`config.mk`:
```
export PLATFORM = asap7
export DESIGN_NAME = keypad_scanner
export DESIGN_NICKNAME = d
export VERILOG_FILES = /design/src/rtl/keypad_pkg.sv /design/src/rtl/keypad_scanner_tick_gen.sv /design/src/rtl/keypad_scanner.sv
export SDC_FILE = /design/constraint.sdc
export NUM_CORES = 1
export LEC_CHECK = 0
export ABC_AREA = 1
export BUFFER_PORTS_ARGS = -buffer_cell BUFx2_ASAP7_75t_R
export CORE_MARGIN = 0.75
export CORE_UTILIZATION = 54
export CORNER = WC
export CTS_BUF_LIST = BUFx4_ASAP7_75t_R BUFx8_ASAP7_75t_R
export CTS_CLUSTER_SIZE = 14
export DETAILED_ROUTE_END_ITERATION = 12
export PLACE_DENSITY = 0.74
export SLEW_MARGIN = 25
export SYNTH_ARGS = -nofsm -noshare
export SYNTH_HDL_FRONTEND = slang
export SYNTH_SLANG_ARGS = --single-unit
```
`constraint.sdc`:
```
# times in ps, capacitances in fF
create_clock -name clk -period 482 [get_ports clk]
set_input_delay 72.3 -clock clk [delete_from_list [all_inputs] [get_ports clk]]
set_output_delay 72.3 -clock clk [all_outputs]
set_load 2 [all_outputs]
```
`src/rtl/keypad_pkg.sv`:
```
// Shared types and constants for the 4x4 keypad scanner and its consumer.
package keypad_pkg;

    typedef enum logic [1:0] {
        SCAN     = 2'd0,
        DEBOUNCE = 2'd1,
        HELD     = 2'd2
    } state_e;

    localparam int NUM_ROWS = 4;
    localparam int NUM_COLS = 4;
    localparam int CODE_W   = 4;

    // Key codes are {row_idx, col_idx}; layout 1 2 3 A / 4 5 6 B / 7 8 9 C / * 0 # D.
    localparam logic [CODE_W-1:0] KEY_1       = 4'h0;
    localparam logic [CODE_W-1:0] KEY_2       = 4'h1;
    localparam logic [CODE_W-1:0] KEY_3       = 4'h2;
    localparam logic [CODE_W-1:0] KEY_COIN    = 4'h3;
    localparam logic [CODE_W-1:0] KEY_4       = 4'h4;
    localparam logic [CODE_W-1:0] KEY_5       = 4'h5;
    localparam logic [CODE_W-1:0] KEY_6       = 4'h6;
    localparam logic [CODE_W-1:0] KEY_7       = 4'h8;
    localparam logic [CODE_W-1:0] KEY_8       = 4'h9;
    localparam logic [CODE_W-1:0] KEY_9       = 4'hA;
    localparam logic [CODE_W-1:0] KEY_CANCEL  = 4'hC;
    localparam logic [CODE_W-1:0] KEY_0       = 4'hD;
    localparam logic [CODE_W-1:0] KEY_CONFIRM = 4'hE;

    function automatic logic [1:0] lowest_low_row(input logic [NUM_ROWS-1:0] rows);
        logic [1:0] idx;
        if (!rows[0]) begin
            idx = 2'd0;
        end else if (!rows[1]) begin
            idx = 2'd1;
        end else if (!rows[2]) begin
            idx = 2'd2;
        end else if (!rows[3]) begin
            idx = 2'd3;
        end else begin
            idx = 2'd0;
        end
        return idx;
    endfunction

endpackage

```
`src/rtl/keypad_scanner_tick_gen.sv`:
```
// Column-slot timer: tick_o is high during the last cycle of every SCAN_TICKS-cycle slot.
module scan_tick_gen #(
    parameter int SCAN_TICKS = 40000
) (
    input  logic clk_i,
    input  logic rst_i,
    output logic tick_o
);

    localparam int                CNT_W = $clog2(SCAN_TICKS);
    localparam logic [CNT_W-1:0] LAST  = CNT_W'(SCAN_TICKS - 1);

    logic [CNT_W-1:0] cnt_q;
    logic [CNT_W-1:0] cnt_d;
    logic             tick_q;

    always_comb begin
        if (cnt_q == LAST) begin
            cnt_d = '0;
        end else begin
            cnt_d = cnt_q + CNT_W'(1);
        end
    end

    // tick_q is registered from the next count so it coincides with cnt_q == LAST.
    always_ff @(posedge clk_i or posedge rst_i) begin
        if (rst_i) begin
            cnt_q  <= '0;
            tick_q <= 1'b0;
        end else begin
            cnt_q  <= cnt_d;
            tick_q <= (cnt_d == LAST);
        end
    end

    assign tick_o = tick_q;

endmodule

```
`src/rtl/keypad_scanner.sv`:
```
// 4x4 matrix keypad scanner: column strobe, row synchronizer, debounced press/release FSM.
module keypad_scanner
    import keypad_pkg::*;
#(
    parameter int SCAN_TICKS     = 40000,
    parameter int DEBOUNCE_SCANS = 20
) (
    input  logic                clk,
    input  logic                rst,
    input  logic [NUM_ROWS-1:0] row_in,
    output logic [NUM_COLS-1:0] col_drive,
    output logic [CODE_W-1:0]   key_code,
    output logic                key_valid,
    output logic                key_held
);

    localparam int                 DCNT_W   = $clog2(DEBOUNCE_SCANS);
    localparam logic [DCNT_W-1:0] DEB_LAST = DCNT_W'(DEBOUNCE_SCANS - 1);

    logic [NUM_ROWS-1:0] sync1_q;
    logic [NUM_ROWS-1:0] sync2_q;
    logic [NUM_ROWS-1:0] rows_s;
    logic                tick_s;

    state_e              state_q;
    logic [1:0]          col_idx_q;
    logic [NUM_COLS-1:0] col_drive_q;
    logic [1:0]          row_idx_q;
    logic [NUM_ROWS-1:0] pat_q;
    logic [DCNT_W-1:0]   cnt_q;
    logic [CODE_W-1:0]   key_code_q;
    logic                key_valid_q;
    logic                key_held_q;

    scan_tick_gen #(
        .SCAN_TICKS(SCAN_TICKS)
    ) u_tick (
        .clk_i (clk),
        .rst_i (rst),
        .tick_o(tick_s)
    );

    // Two-flop synchronizer; idle (all rows released) is all-ones.
    always_ff @(posedge clk or posedge rst) begin
        if (rst) begin
            sync1_q <= 4'hF;
            sync2_q <= 4'hF;
        end else begin
            sync1_q <= row_in;
            sync2_q <= sync1_q;
        end
    end

    assign rows_s = sync2_q;

    // cnt_q is the press-match count in DEBOUNCE and the release count in HELD.
    always_ff @(posedge clk or posedge rst) begin
        if (rst) begin
            state_q     <= SCAN;
            col_idx_q   <= 2'd0;
            col_drive_q <= 4'b1110;
            row_idx_q   <= 2'd0;
            pat_q       <= 4'hF;
            cnt_q       <= '0;
            key_code_q  <= 4'h0;
            key_valid_q <= 1'b0;
            key_held_q  <= 1'b0;
        end else begin
            key_valid_q <= 1'b0;
            if (tick_s) begin
                case (state_q)
                    SCAN: begin
                        if (rows_s != 4'hF) begin
                            row_idx_q <= lowest_low_row(rows_s);
                            pat_q     <= rows_s;
                            cnt_q     <= DCNT_W'(1);
                            state_q   <= DEBOUNCE;
                        end else begin
                            col_idx_q   <= col_idx_q + 2'd1;
                            col_drive_q <= {col_drive_q[2:0], col_drive_q[3]};
                        end
                    end
                    DEBOUNCE: begin
                        if (rows_s == pat_q) begin
                            if (cnt_q == DEB_LAST) begin
                                key_code_q  <= {row_idx_q, col_idx_q};
                                key_valid_q <= 1'b1;
                                key_held_q  <= 1'b1;
                                cnt_q       <= '0;
                                state_q     <= HELD;
                            end else begin
                                cnt_q <= cnt_q + DCNT_W'(1);
                            end
                        end else begin
                            state_q     <= SCAN;
                            col_idx_q   <= col_idx_q + 2'd1;
                            col_drive_q <= {col_drive_q[2:0], col_drive_q[3]};
                        end
                    end
                    HELD: begin
                        if (rows_s[row_idx_q]) begin
                            if (cnt_q == DEB_LAST) begin
                                key_held_q  <= 1'b0;
                                cnt_q       <= '0;
                                state_q     <= SCAN;
                                col_idx_q   <= col_idx_q + 2'd1;
                                col_drive_q <= {col_drive_q[2:0], col_drive_q[3]};
                            end else begin
                                cnt_q <= cnt_q + DCNT_W'(1);
                            end
                        end else begin
                            cnt_q <= '0;
                        end
                    end
                    default: begin
                        state_q     <= SCAN;
                        col_idx_q   <= 2'd0;
                        col_drive_q <= 4'b1110;
                        cnt_q       <= '0;
                        key_held_q  <= 1'b0;
                    end
                endcase
            end
        end
    end

    assign col_drive = col_drive_q;
    assign key_code  = key_code_q;
    assign key_valid = key_valid_q;
    assign key_held  = key_held_q;

endmodule

```
# Word level (Yosys, flattened, before mapping)
# Cells that the tools add are included.
classes:
  muxes: 37
  n_lt_le_gt_ge: 1
  n_addsub: 3
  multipliers: 0
  n_eq_ne: 15
  bitwise: 1
  n_shift: 0
  n_div: 0
  reduce_logical: 7
op_table:
  columns: ["cell", "n"]
  rows:
  - ["equality test 16 bit, second input constant", 2]
  - ["two-way mux 2 bit", 13]
  - ["two-way mux 5 bit", 4]
  - ["adder 16 x 1 -> 16 bit, second input constant", 1]
  - ["two-way mux 16 bit", 1]
  - ["two-way mux 4 bit", 4]
  - ["one-hot mux 5 bit (3 select lines)", 1]
  - ["inequality test 2 bit, second input constant", 7]
  - ["one-hot mux 2 bit (3 select lines)", 2]
  - ["one-hot mux 4 bit (3 select lines)", 1]
  - ["AND reduction 5 bit", 2]
  - ["two-way mux 1 bit", 9]
  - ["AND reduction 3 bit", 2]
  - ["AND reduction 6 bit", 1]
  - ["adder 5 x 1 -> 5 bit, second input constant", 1]
  - ["equality test 5 bit, second input constant", 1]
  - ["equality test 4 bit", 1]
  - ["inequality test 4 bit, second input constant", 1]
  - ["AND reduction 4 bit", 1]
  - ["less-than comparator 2 x 3 -> 1 bit, second input constant", 1]
  - ["inequality test 3 bit, second input constant", 1]
  - ["one-hot mux 1 bit (3 select lines)", 1]
  - ["adder 2 x 1 -> 2 bit, second input constant", 1]
  - ["binary-select mux 1 bit (select 2 bit)", 1]
  - ["other kinds (4)", 4]
totals:
  in_bits: 6
  latchBits: 0
  wordCells: 77
  regBits: 50
  ramBits: 0
  rom_bits: 0
  n_memories: 0
  output_inout_bits: 10

# Longest topological paths before layout
# Gate-level depths: netlist of the first run.
logic_depth:
  ltp_word: 5
  mapped_depth: 9
  depth_no_buf: 9

# Modules after synthesis
# Synthesis of the first run repeated with hierarchy kept, for this count alone.
hier_totals:
  cells_unflattened: 354
  area_unflattened_um2: 49.237
modules_own_cells:
  columns: ["module", "area_each_um2", "n_inst", "cells_each", "seq_area_each_um2"]
  rows:
  - ["keypad_scanner", 30.370, 1, 216, 12.510]
  - ["scan_tick_gen", 18.867, 1, 138, 6.444]

# Worst setup path before layout of the first run
# OpenSTA, ideal clock, no wires.
synth_timing:
  kind: "register -> register"
  from: "reg u_tick.cnt_q[0]"
  to: "reg u_tick.tick_q, in the netlist u_tick.tick_o"
  path_slack_ps: 83.6
  synth_period_minus_slack_ps: 398.4
  setup_ps: 14.7
  t_arrival_ps: 383.7
  required_time_ps: 467.3
  n_path_buf: 0
  stages_incl_launch_ff: 8
  cell_sequence: "DFFASRHQNx1 -> NOR2x2 -> NAND2x2 -> NOR2x2 -> NAND2x1 -> XOR2x2 -> NAND3x1 -> NOR3x2"
synth_between:
  elab_chain_len: 3
  elab_cells_between_ends: 4
  classes_between: "add/sub (1); eq/ne (2); mux (1)"
synth_lines:
  columns: ["item", "line_no", "rtl"]
  rows:
  - ["from (decl)", "keypad_scanner_tick_gen.sv:13", "logic [CNT_W-1:0] cnt_q;"]
  - ["from (signal assigned)", "keypad_scanner_tick_gen.sv:31", "cnt_q <= cnt_d;"]
  - ["adder 16 x 1 -> 16 bit or equality test 16 bit (tied branches)", "keypad_scanner_tick_gen.sv:21, keypad_scanner_tick_gen.sv:18", null]
  - ["two-way mux 16 bit (*)", "keypad_scanner_tick_gen.sv:18", "if (cnt_q == LAST) begin"]
  - ["equality test 16 bit (*)", "keypad_scanner_tick_gen.sv:32", "tick_q <= (cnt_d == LAST);"]
  - ["to (signal assigned)", "keypad_scanner_tick_gen.sv:32", null]
  - ["to (decl)", "keypad_scanner_tick_gen.sv:15", "logic tick_q;"]
# Every way passes the cells marked *; elsewhere a longest branch is shown, timed or not.
# A chain may end at the register's enable or synchronous reset.

# Worst setup path after layout of the first run
layout_timing:
  from: "reg u_tick.cnt_q[1]"
  to: "reg u_tick.tick_q, in the netlist u_tick.tick_o"
layout_between:
  elab_chain_len: 3
  elab_cells_between_ends: 4
  classes_between: "add/sub (1); eq/ne (2); mux (1)"
layout_lines:
  columns: ["item", "line_no", "rtl"]
  rows:
  - ["adder 16 x 1 -> 16 bit or equality test 16 bit (tied branches)", "keypad_scanner_tick_gen.sv:21, keypad_scanner_tick_gen.sv:18", null]
  - ["two-way mux 16 bit (*)", "keypad_scanner_tick_gen.sv:18", null]
  - ["named net u_tick.cnt_d[14]", "keypad_scanner_tick_gen.sv:14", "logic [CNT_W-1:0] cnt_d;"]
  - ["equality test 16 bit (*)", "keypad_scanner_tick_gen.sv:32", null]
# The timed path passes the listed nets; every way through them passes the cells marked *.

==> results.py, run 1 <==
metrics = {
    "final_layout": {
        "fin_util_pct": 64.58,
        "nets": 381,
        "areaGrowthSynthToFinish_pct": 14.58,
        "drive_gt1_share_pct": 22.34,
        "nFillCells": 440,
        "final_cells": 440,
        "antenna_cells": 0,
    },
    "floorplanning": {
        "initial_core_util_pct": 56.36,
        "die_y_um": 10.46,
        "core-area_um2": 76.98,
        "io_pins": 16,
        "std_cell_rows": 32,
        "dieArea_um2": 109.5,
        "die_x_um": 10.46,
    },
    "yosys": {
        "synthTopCellsByArea": "DFFASRHQNx1 (44%), NOR2x1 (6.9%), OAI21x1 (6.7%), NAND2x1 (6.5%), NAND3x1 (5.5%)",
        "ys_ff_latch": 50,
        "yosysWarnings": 1,
        "synth_area_per_cell_um2": 0.1451,
        "synth_commonest_cells": "DFFASRHQNx1 (50), INVx1 (50), NOR2x1 (34)",
        "synth_top_area_share_pct": 43.68,
        "synthFlopType": "DFFASRHQNx1",
        "syn_inst": 299,
        "synth_cell_types": 31,
        "ys_async_sr_fraction_pct": 100.0,
        "synthesis.area_um2": 43.39,
        "synth_top_cell_by_area": "DFFASRHQNx1",
        "yosysSeqAreaShare_pct": 43.68,
    },
    "drt": {
        "drt_iter0_drc": 52,
        "vias_per_cell": 5.966,
        "drc": 0,
        "wl_per_cell_um": 1.443,
        "ant_nets": 0,
        "first_pass_iters": 2,
        "routed_wl_um": 635,
        "vias": 2625,
    },
    "setup_path": {
        "required_ps": 538,
        "critPathMaxFanout": 4,
        "cpPeakStageDelay_ps": 133,
        "path_cells": "NOR2x2 -> NAND2x2 -> NOR2x1 -> AND3x2 -> NOR2x2 -> NOR2x1 -> NAND2x2 -> NOR3x2",
        "arrival_ps": 482,
        "start_kind": "flip-flop",
        "crit_path_start": "u_tick.cnt_q[1]",
        "slowest_stage": "DFFASRHQNx1",
        "reg2reg_from": "u_tick.cnt_q[1]",
        "critPathKind": "flip-flop to flip-flop",
        "endpoint_kind": "flip-flop",
    },
    "timing": {
        "fmax_mhz": 2349,
        "rsz0062_at_grt": "no",
        "skew_ps": 7.145,
        "setup_violations": 0,
        "finalHoldViolCount": 0,
        "worstMarginPinSlew_ps": 200.2,
        "finalSetupTns_ps": 0,
        "fin_crit_sh_pct": 88.31,
        "maxSlewViolCount": 0,
        "fin_ws_ps": 56.37,
        "slew-limit-headroom_pct": 37.43,
        "layout_min_cycle_time_ps": 425.6,
    },
    "place": {
        "post-dp-hpwl_um": 496.5,
        "globalplace.congestion": 0.5618,
        "pre_cts_ws_ps": 60.27,
        "dp_cells": 428,
        "portBuffers": 15,
    },
    "global_route": {
        "grt_usage_pct": 7.787,
        "grt_max_degree": 38,
        "grt-ovfl-total": 0,
        "grt_pass1_vias": 2474,
        "grt_pass1_wl_mm": 1.112,
    },
    "min_path": {
        "hp-class": "input pin to flip-flop",
        "worstHoldStart": "row_in[0]",
    },
    "cts": {
        "numClockSinks": 50,
        "clock_latency_ps": 84,
        "post_cts_resized": 0,
        "hold_buffers": 4,
        "cts_max_level": 2,
        "clock_tree.buffer_depth": 2,
        "clkSlewWorstSetupHoldPaths_ps": 43,
        "numCtsBuffers": 5,
        "cts_setup_buffers": 0,
        "cts_root_buf": "BUFx4",
        "cts_tree": "built",
    },
    "outcome": {
        "status": "completed",
    },
    "power": {
        "p_leak_nw": 515.6,
        "power_density_nw_per_um2": 2370,
        "vdd_drop_max_mv": 1.368,
    },
    "flow_run": {
        "max_cap_violations": 0,
    },
}
-- worst max-delay path: cells and delay by family, from the launching register on --
family,cells,cell delay [ps]
DFF,1,133
and+or+nand+nor,8,263
-- metal layers --
layer | wire [um] | vias to the layer above | global-route usage, % | part of all wire [%]
M7 | 0 | - | 0 | 0
M6 | 0 | 0 | 0 | 0
M5 | 8 | 0 | 1.494 | 1.3
M4 | 55 | 9 | 2.132 | 8.7
M3 | 309 | 104 | 15.10 | 49
M2 | 262 | 1475 | 19.31 | 41
M1 | - | 1037 | - | -
-- cells by family (layout without fill, tap and decap cells) --
logic type	Yosys count	count (layout)	synth area share, %
flops	50	50	43.68
xor+xnor	13	13	4.805
buf+inv	54	82	5.612
simple gates	125	125	31.55
compound gates	56	56	14.25
other cells	1	50	0.1008
-- final cells by class --
class                      instances  area (um2)  share of cell area, %
sequential                        50       18.95                  38.12
timing repair buffer              21       1.531                  3.079
clock inverter                     2      0.1458                 0.2933
clock buffer                       6      0.6853                  1.378
tie                               50       2.187                  4.399
multi-input combinational        194       21.96                  44.16
tap                               64       1.866                  3.754
inverter                          53       2.391                  4.809
-- report_power, final --
part | internal (mW) | total [mW] | switching (mW) | leakage [nW]
logic | 0.00190 | 0.00731 | 0.00500 | 403
registers | 0.0579 | 0.0588 | 0.000756 | 99.3
clock network | 0.0215 | 0.0517 | 0.0302 | 13.7
total | 0.0813 | 0.118 | 0.0360 | 516
-- placed cells by master (no fill, tap or decap), types with 3 or more instances in the layout --
cell type	Yosys	routed
NOR2x1	34	34
NAND2x1	32	32
AND2x2	10	10
OA21x2	3	3
XOR2x2	9	9
AOI21x1	11	11
AND3x1	4	4
NOR2x2	7	7
OAI21x1	25	25
DFFASRHQNx1	50	50
BUFx2	1	21
NAND2x2	8	8
AO21x1	13	13
TIEHIx1	1	50
BUFx4	0	5
NAND3x1	15	15
INVx2	3	4
INVx1	50	49
XNOR2x2	4	4
-- metrics by stage --
step	hold slack, ps	cell area, um2	power, mW
after floorplan	53.44	45.53	0.06622
after global placement	67.36	48.60	0.06752
after detailed placement	67.81	48.60	0.06757
after CTS	6.531	49.72	0.1191
after global routing	3.154	49.72	0.1226
final	7.602	49.72	0.1178
-- registers in the layout, summed over array words and instances, names as in the netlist, 2 cells and up --
| name | flops |
|---|---|
| u_tick.cnt_q | 16 |
| cnt_q | 5 |
| col_drive | 4 |
| key_code | 4 |
| pat_q | 4 |
| rows_s | 4 |
| sync1_q | 4 |
| col_idx_q | 2 |
| row_idx_q | 2 |
| state_q | 2 |
-- final timing paths --
path	end	slack, ps	cells past startpoint
min reg2reg	rows_s[3]	66	1
max in group asynchronous	state_q[0]	315	3
max reg2reg	u_tick.tick_o	56	8
min in group asynchronous	key_code[0]	20	2
max	u_tick.tick_o	56	8
min	sync1_q[0]	8	2
Power figures use the tool's default switching activity.
==> run 2, diff against run 1 <==
--- a/config.mk
+++ b/config.mk
@@ -7,6 +7,7 @@
 export LEC_CHECK = 0
 export ABC_AREA = 1
 export BUFFER_PORTS_ARGS = -buffer_cell BUFx2_ASAP7_75t_R
+export CORE_ASPECT_RATIO = 1.4
 export CORE_MARGIN = 0.75
 export CORE_UTILIZATION = 54
 export CORNER = WC
@@ -14,7 +15,7 @@
 export CTS_CLUSTER_SIZE = 14
 export DETAILED_ROUTE_END_ITERATION = 12
 export PLACE_DENSITY = 0.74
-export SLEW_MARGIN = 25
+export SLEW_MARGIN = 20
 export SYNTH_ARGS = -nofsm -noshare
 export SYNTH_HDL_FRONTEND = slang
 export SYNTH_SLANG_ARGS = --single-unit
==> run 2 against run 1 <==
  * Die area is 0.35% higher
  * Sequential share of layout area is 0.42 points lower
  * Worst setup slack worse by 2.6 ps
  * Clock skew is 0.84 ps lower
  * Hold slack worse by 1.4 ps
  * Critical endpoint unchanged
  * Utilization is 1.4 points lower
  * Highest routed layer unchanged
  * Largest cell class unchanged
  * Via count is 0.72% lower
  * Critical path depth stayed put
  * Flip-flop and latch count stayed put
==> results.py, run 2 (synthesis results as in run 1) <==
metrics = {
    "global_route": {
        "grt_usage_pct": 8.124,
        "grt_pass1_vias": 2530,
        "grt-ovfl-total": 0,
        "grt_pass1_wl_mm": 1.128,
        "grt_max_degree": 32,
    },
    "power": {
        "switching_share_pct": 33.83,
        "p_int_mw": 0.07817,
        "total_power_mw": 0.1189,
        "power_density_nw_per_um2": 2366,
        "vdd_drop_max_mv": 1.110,
        "seqPwrFrac_pct": 49.4,
        "power_frac_comb_pct": 6.5,
        "clkPwrFrac_pct": 44.1,
        "p_leak_nw": 517.2,
        "switchingPower_mw": 0.04024,
    },
    "timing": {
        "skew_ps": 6.306,
        "rsz0062_at_grt": "no",
        "fin_ws_ps": 53.73,
        "whs_ps": 6.243,
        "finalHoldViolCount": 0,
        "fin_crit_sh_pct": 88.85,
        "maxSlewViolCount": 0,
        "fmax_mhz": 2335,
        "setup_violations": 0,
        "slew-limit-headroom_pct": 46.61,
        "layout_min_cycle_time_ps": 428.3,
        "finalSetupTns_ps": 0,
        "worstMarginPinSlew_ps": 170.8,
    },
    "setup_path": {
        "critPathMaxFanout": 4,
        "arrival_ps": 487,
        "required_ps": 541,
        "endpoint_kind": "flip-flop",
        "critPathKind": "flip-flop to flip-flop",
        "start_kind": "flip-flop",
    },
    "place": {
        "post-dp-hpwl_um": 515.7,
        "portBuffers": 15,
        "globalplace.congestion": 0.5392,
        "pre_cts_ws_ps": 60.13,
    },
    "cts": {
        "clock_latency_ps": 87,
        "numCtsBuffers": 5,
        "cts_tree": "built",
        "cts_setup_buffers": 0,
        "clock_tree.buffer_depth": 2,
        "post_cts_resized": 0,
        "cts_root_buf": "BUFx4",
        "cts_max_level": 2,
        "clkSlewWorstSetupHoldPaths_ps": 46,
        "numClockSinks": 50,
    },
    "drt": {
        "wl_per_cell_um": 1.441,
        "vias": 2606,
        "drc": 0,
        "ant_nets": 0,
        "routed_wl_um": 657,
        "vias_per_cell": 5.715,
        "first_pass_iters": 4,
        "drt_iter0_drc": 27,
    },
    "floorplanning": {
        "dieArea_um2": 109.9,
        "initial_core_util_pct": 54.51,
        "io_pins": 16,
        "die_y_um": 12.11,
        "core-area_um2": 79.61,
        "die_x_um": 9.075,
        "std_cell_rows": 39,
    },
    "final_layout": {
        "fin_util_pct": 63.15,
        "largest_registers": "u_tick.cnt_q (16), cnt_q (5)",
        "nets": 383,
        "final_cell_mix": "DFFASRHQNx1 (50), TIEHIx1 (50), INVx1 (49), NOR2x1 (34), NAND2x1 (32)",
        "drive_gt1_share_pct": 22.75,
        "areaGrowthSynthToFinish_pct": 15.86,
        "largest_reg_flops": 16,
        "regMostFlops": "u_tick.cnt_q",
        "nFillCells": 444,
        "antenna_cells": 0,
    },
    "outcome": {
        "status": "completed",
    },
    "min_path": {
        "hp-class": "input pin to flip-flop",
    },
    "flow_run": {
        "max_cap_violations": 0,
    },
}
==> run 2: cell type report <==
cell class                 count  area [um2]  share of cell area, %
sequential                    50       18.95                  37.70
clock inverter                 3      0.3062                 0.6090
tie                           50       2.187                  4.350
tap                           78       2.274                  4.524
timing repair buffer          23       1.691                  3.364
multi-input combinational    194       21.96                  43.68
inverter                      53       2.391                  4.756
clock buffer                   5      0.5103                  1.015
==> run 2: repair_timing <==
item / CTS / global route
hold endpoints to repair: 4 / 3
hold buffers: 4 / 3
setup endpoints to repair: 0 / 0
==> run 2: worst paths after layout <==
check                      depth (start not counted)          endpoint  slack, ps            start
setup / recovery                                   8     u_tick.tick_o         54  u_tick.cnt_q[1]
hold / removal                                     2        sync1_q[1]          6        row_in[1]
setup reg to reg                                   8     u_tick.tick_o         54  u_tick.cnt_q[1]
hold reg to reg                                    1         rows_s[3]         67       sync1_q[3]
max in group asynchronous                          3  u_tick.cnt_q[12]        332              rst
min in group asynchronous                          2       key_code[1]          9              rst
==> run 2: layer usage <==
metal	GRT usage, %	part of all wire (%)	up-vias	routed length [um]
M7	0	0	-	0
M3	18.94	58	77	383
M2	16.35	35	1476	230
M6	0	0	0	0
M1	-	-	1041	-
M5	2.205	1.8	0	12
M4	1.634	4.4	12	29
==> run 2: through the flow <==
| stage | std cells | instance area (um2) |
|---|---|---|
| after global routing | 456 | 50.27 |
| after global placement | 441 | 48.95 |
| after floorplan | 348 | 45.53 |
| after detailed placement | 441 | 48.95 |
| after CTS | 453 | 50.05 |
| final | 456 | 50.27 |
==> run 2: worst max-delay path, stage by stage (launching register included) <==
cell	delay, ps
DFFASRHQNx1	135
NOR2x2	50
NAND2x2	32
NOR2x1	33
AND3x2	60
NOR2x2	25
NOR2x1	27
NAND2x2	21
NOR3x2	16
==> run 2: power by group through the flow <==
stage	clock network (mW)	logic, mW	registers [mW]
floorplan	0	0.00560	0.0606
global placement	0	0.00685	0.0607
detailed placement	0	0.00692	0.0607
CTS	0.0536	0.00734	0.0587
global route	0.0569	0.00837	0.0588
finish	0.0525	0.00773	0.0587
==> run 3, diff against run 2 <==
==> constraint.sdc (replaced) <==
# times in ps, capacitances in fF
create_clock -name clk -period 482 [get_ports clk]
set_input_delay 96.4 -clock clk [delete_from_list [all_inputs] [get_ports clk]]
set_output_delay 96.4 -clock clk [all_outputs]
set_load 2 [all_outputs]
==> run 3 against run 2 <==
  * Sequential power about the same
  * Routed wire length shrank 0.30%
  * Non-clock buffer count fell by 3
  * Via count decreased by 0.61%
  * Design area is 0.44% lower
  * Die area stayed put
  * Combinational power fell by 4.1%
  * Register-to-register slack about the same
  * Utilization shrank 0.27 points
  * Largest power group unchanged
  * Highest routed layer unchanged
==> results.py, run 3 (synthesis results as in run 1) <==
metrics = {
    "timing": {
        "setup_violations": 0,
        "fin_ws_ps": 53.63,
        "layout_min_cycle_time_ps": 428.4,
        "finalHoldViolCount": 0,
        "maxSlewViolCount": 0,
        "skew_ps": 6.076,
        "fin_crit_sh_pct": 88.87,
        "rsz0062_at_grt": "no",
        "finalSetupTns_ps": 0,
        "fmax_mhz": 2334,
        "whs_ps": 30.51,
        "worstMarginPinSlew_ps": 170.3,
        "slew-limit-headroom_pct": 46.78,
    },
    "cts": {
        "numCtsBuffers": 5,
        "clock_latency_ps": 86,
        "post_cts_resized": 0,
        "cts_max_level": 2,
        "numClockSinks": 50,
        "cts_tree": "built",
        "cts_root_buf": "BUFx4",
        "clock_tree.buffer_depth": 2,
        "clkSlewWorstSetupHoldPaths_ps": 46,
    },
    "drt": {
        "first_pass_iters": 4,
        "vias": 2590,
        "wl_m3_um": 382,
        "ant_nets": 0,
        "wl_m2_um": 230,
        "drc": 0,
        "wl_m4_um": 31,
        "wl_per_cell_um": 1.446,
        "routed_wl_um": 655,
        "drt_iter0_drc": 26,
        "vias_per_cell": 5.717,
    },
    "power": {
        "power_density_nw_per_um2": 2368,
        "vdd_drop_max_mv": 1.107,
        "p_leak_nw": 514.4,
    },
    "final_layout": {
        "ff_latch_area_um2": 18.95,
        "drive_gt1_share_pct": 22.13,
        "largest_reg_flops": 16,
        "final_cell_mix": "DFFASRHQNx1 (50), TIEHIx1 (50), INVx1 (49), NOR2x1 (34), NAND2x1 (32)",
        "final_cells": 453,
        "nets": 380,
        "largest_registers": "u_tick.cnt_q (16), cnt_q (5)",
        "regMostFlops": "u_tick.cnt_q",
        "areaGrowthSynthToFinish_pct": 15.36,
        "antenna_cells": 0,
        "nFillCells": 445,
        "multi_input_area_um2": 21.96,
    },
    "floorplanning": {
        "std_cell_rows": 39,
        "initial_core_util_pct": 54.51,
        "core-area_um2": 79.61,
        "io_pins": 16,
        "dieArea_um2": 109.9,
        "die_y_um": 12.11,
        "die_x_um": 9.075,
    },
    "min_path": {
        "hp-class": "input pin to flip-flop",
    },
    "setup_path": {
        "critPathKind": "flip-flop to flip-flop",
        "arrival_ps": 487,
        "critPathMaxFanout": 4,
        "required_ps": 541,
        "r2r_slack_ps": 54,
        "start_kind": "flip-flop",
        "endpoint_kind": "flip-flop",
    },
    "place": {
        "pre_cts_ws_ps": 60.13,
        "post-dp-hpwl_um": 515.7,
        "portBuffers": 15,
        "globalplace.congestion": 0.5392,
        "dp_cells": 441,
    },
    "global_route": {
        "grt-ovfl-total": 0,
        "grt_max_degree": 32,
        "grt_pass1_wl_mm": 1.121,
        "grt_pass1_vias": 2514,
        "grt_usage_pct": 8.091,
    },
    "outcome": {
        "status": "completed",
    },
    "flow_run": {
        "max_cap_violations": 0,
    },
}
run 3: cell count changes in the layout (fill, tap and decap cells not counted), sizes merged:
cell  delta
BUF      -3
run 3: through the flow:
step	util [%]	total power, mW	cell area (um2)
final	62.88	0.1185	50.05
after global routing	62.88	0.1237	50.05
after CTS	62.51	0.1192	49.76
after detailed placement	61.48	0.06758	48.95
after global placement	61.48	0.06752	48.95
after floorplan	-	0.06622	45.53
run 3: worst paths after layout:
kind | start | depth (start not counted) | end
worst max-delay path | u_tick.cnt_q[1] | 8 | u_tick.tick_o
worst min-delay path | row_in[3] | 2 | sync1_q[3]
worst max register to register | u_tick.cnt_q[1] | 8 | u_tick.tick_o
worst min register to register | sync1_q[3] | 1 | rows_s[3]
max in group asynchronous | rst | 3 | u_tick.cnt_q[12]
min in group asynchronous | rst | 2 | key_code[1]
run 3: what timing repair did:
item | CTS | global route
hold buffers | 0 | 4
setup buffers | 0 | 0
hold endpoints to repair | 0 | 4
run 3: cell type report:
cell class / count / share of cell area (%)
multi-input cells: 194 / 43.87
clock inverters: 3 / 0.6117
flip-flops and latches: 50 / 37.87
inverters: 53 / 4.777
clock buffers: 5 / 1.020
well taps: 78 / 4.544
repair buffers: 20 / 2.942
tie cells: 50 / 4.369
run 3: routing by layer:
| metal | part of all wire (%) | vias to the layer above | track usage, % |
|---|---|---|---|
| M7 | 0 | - | 0 |
| M6 | 0 | 0 | 0 |
| M5 | 1.8 | 0 | 2.129 |
| M4 | 4.7 | 12 | 1.634 |
| M3 | 58 | 74 | 18.85 |
| M2 | 35 | 1469 | 16.35 |
| M1 | - | 1035 | - |
run 3: critical path: stages (launching register included):
cell         delay [ps]
DFFASRHQNx1         135
NOR2x2               50
NAND2x2              32
NOR2x1               33
AND3x2               60
NOR2x2               25
NOR2x1               27
NAND2x2              21
NOR3x2               16
run 3: where the power goes:
| group | total (mW) | internal, mW | switching, mW | leakage [nW] |
|---|---|---|---|---|
| logic | 0.00741 | 0.00194 | 0.00507 | 402 |
| clock network | 0.0524 | 0.0181 | 0.0343 | 13.6 |
| registers | 0.0587 | 0.0579 | 0.000737 | 99.3 |
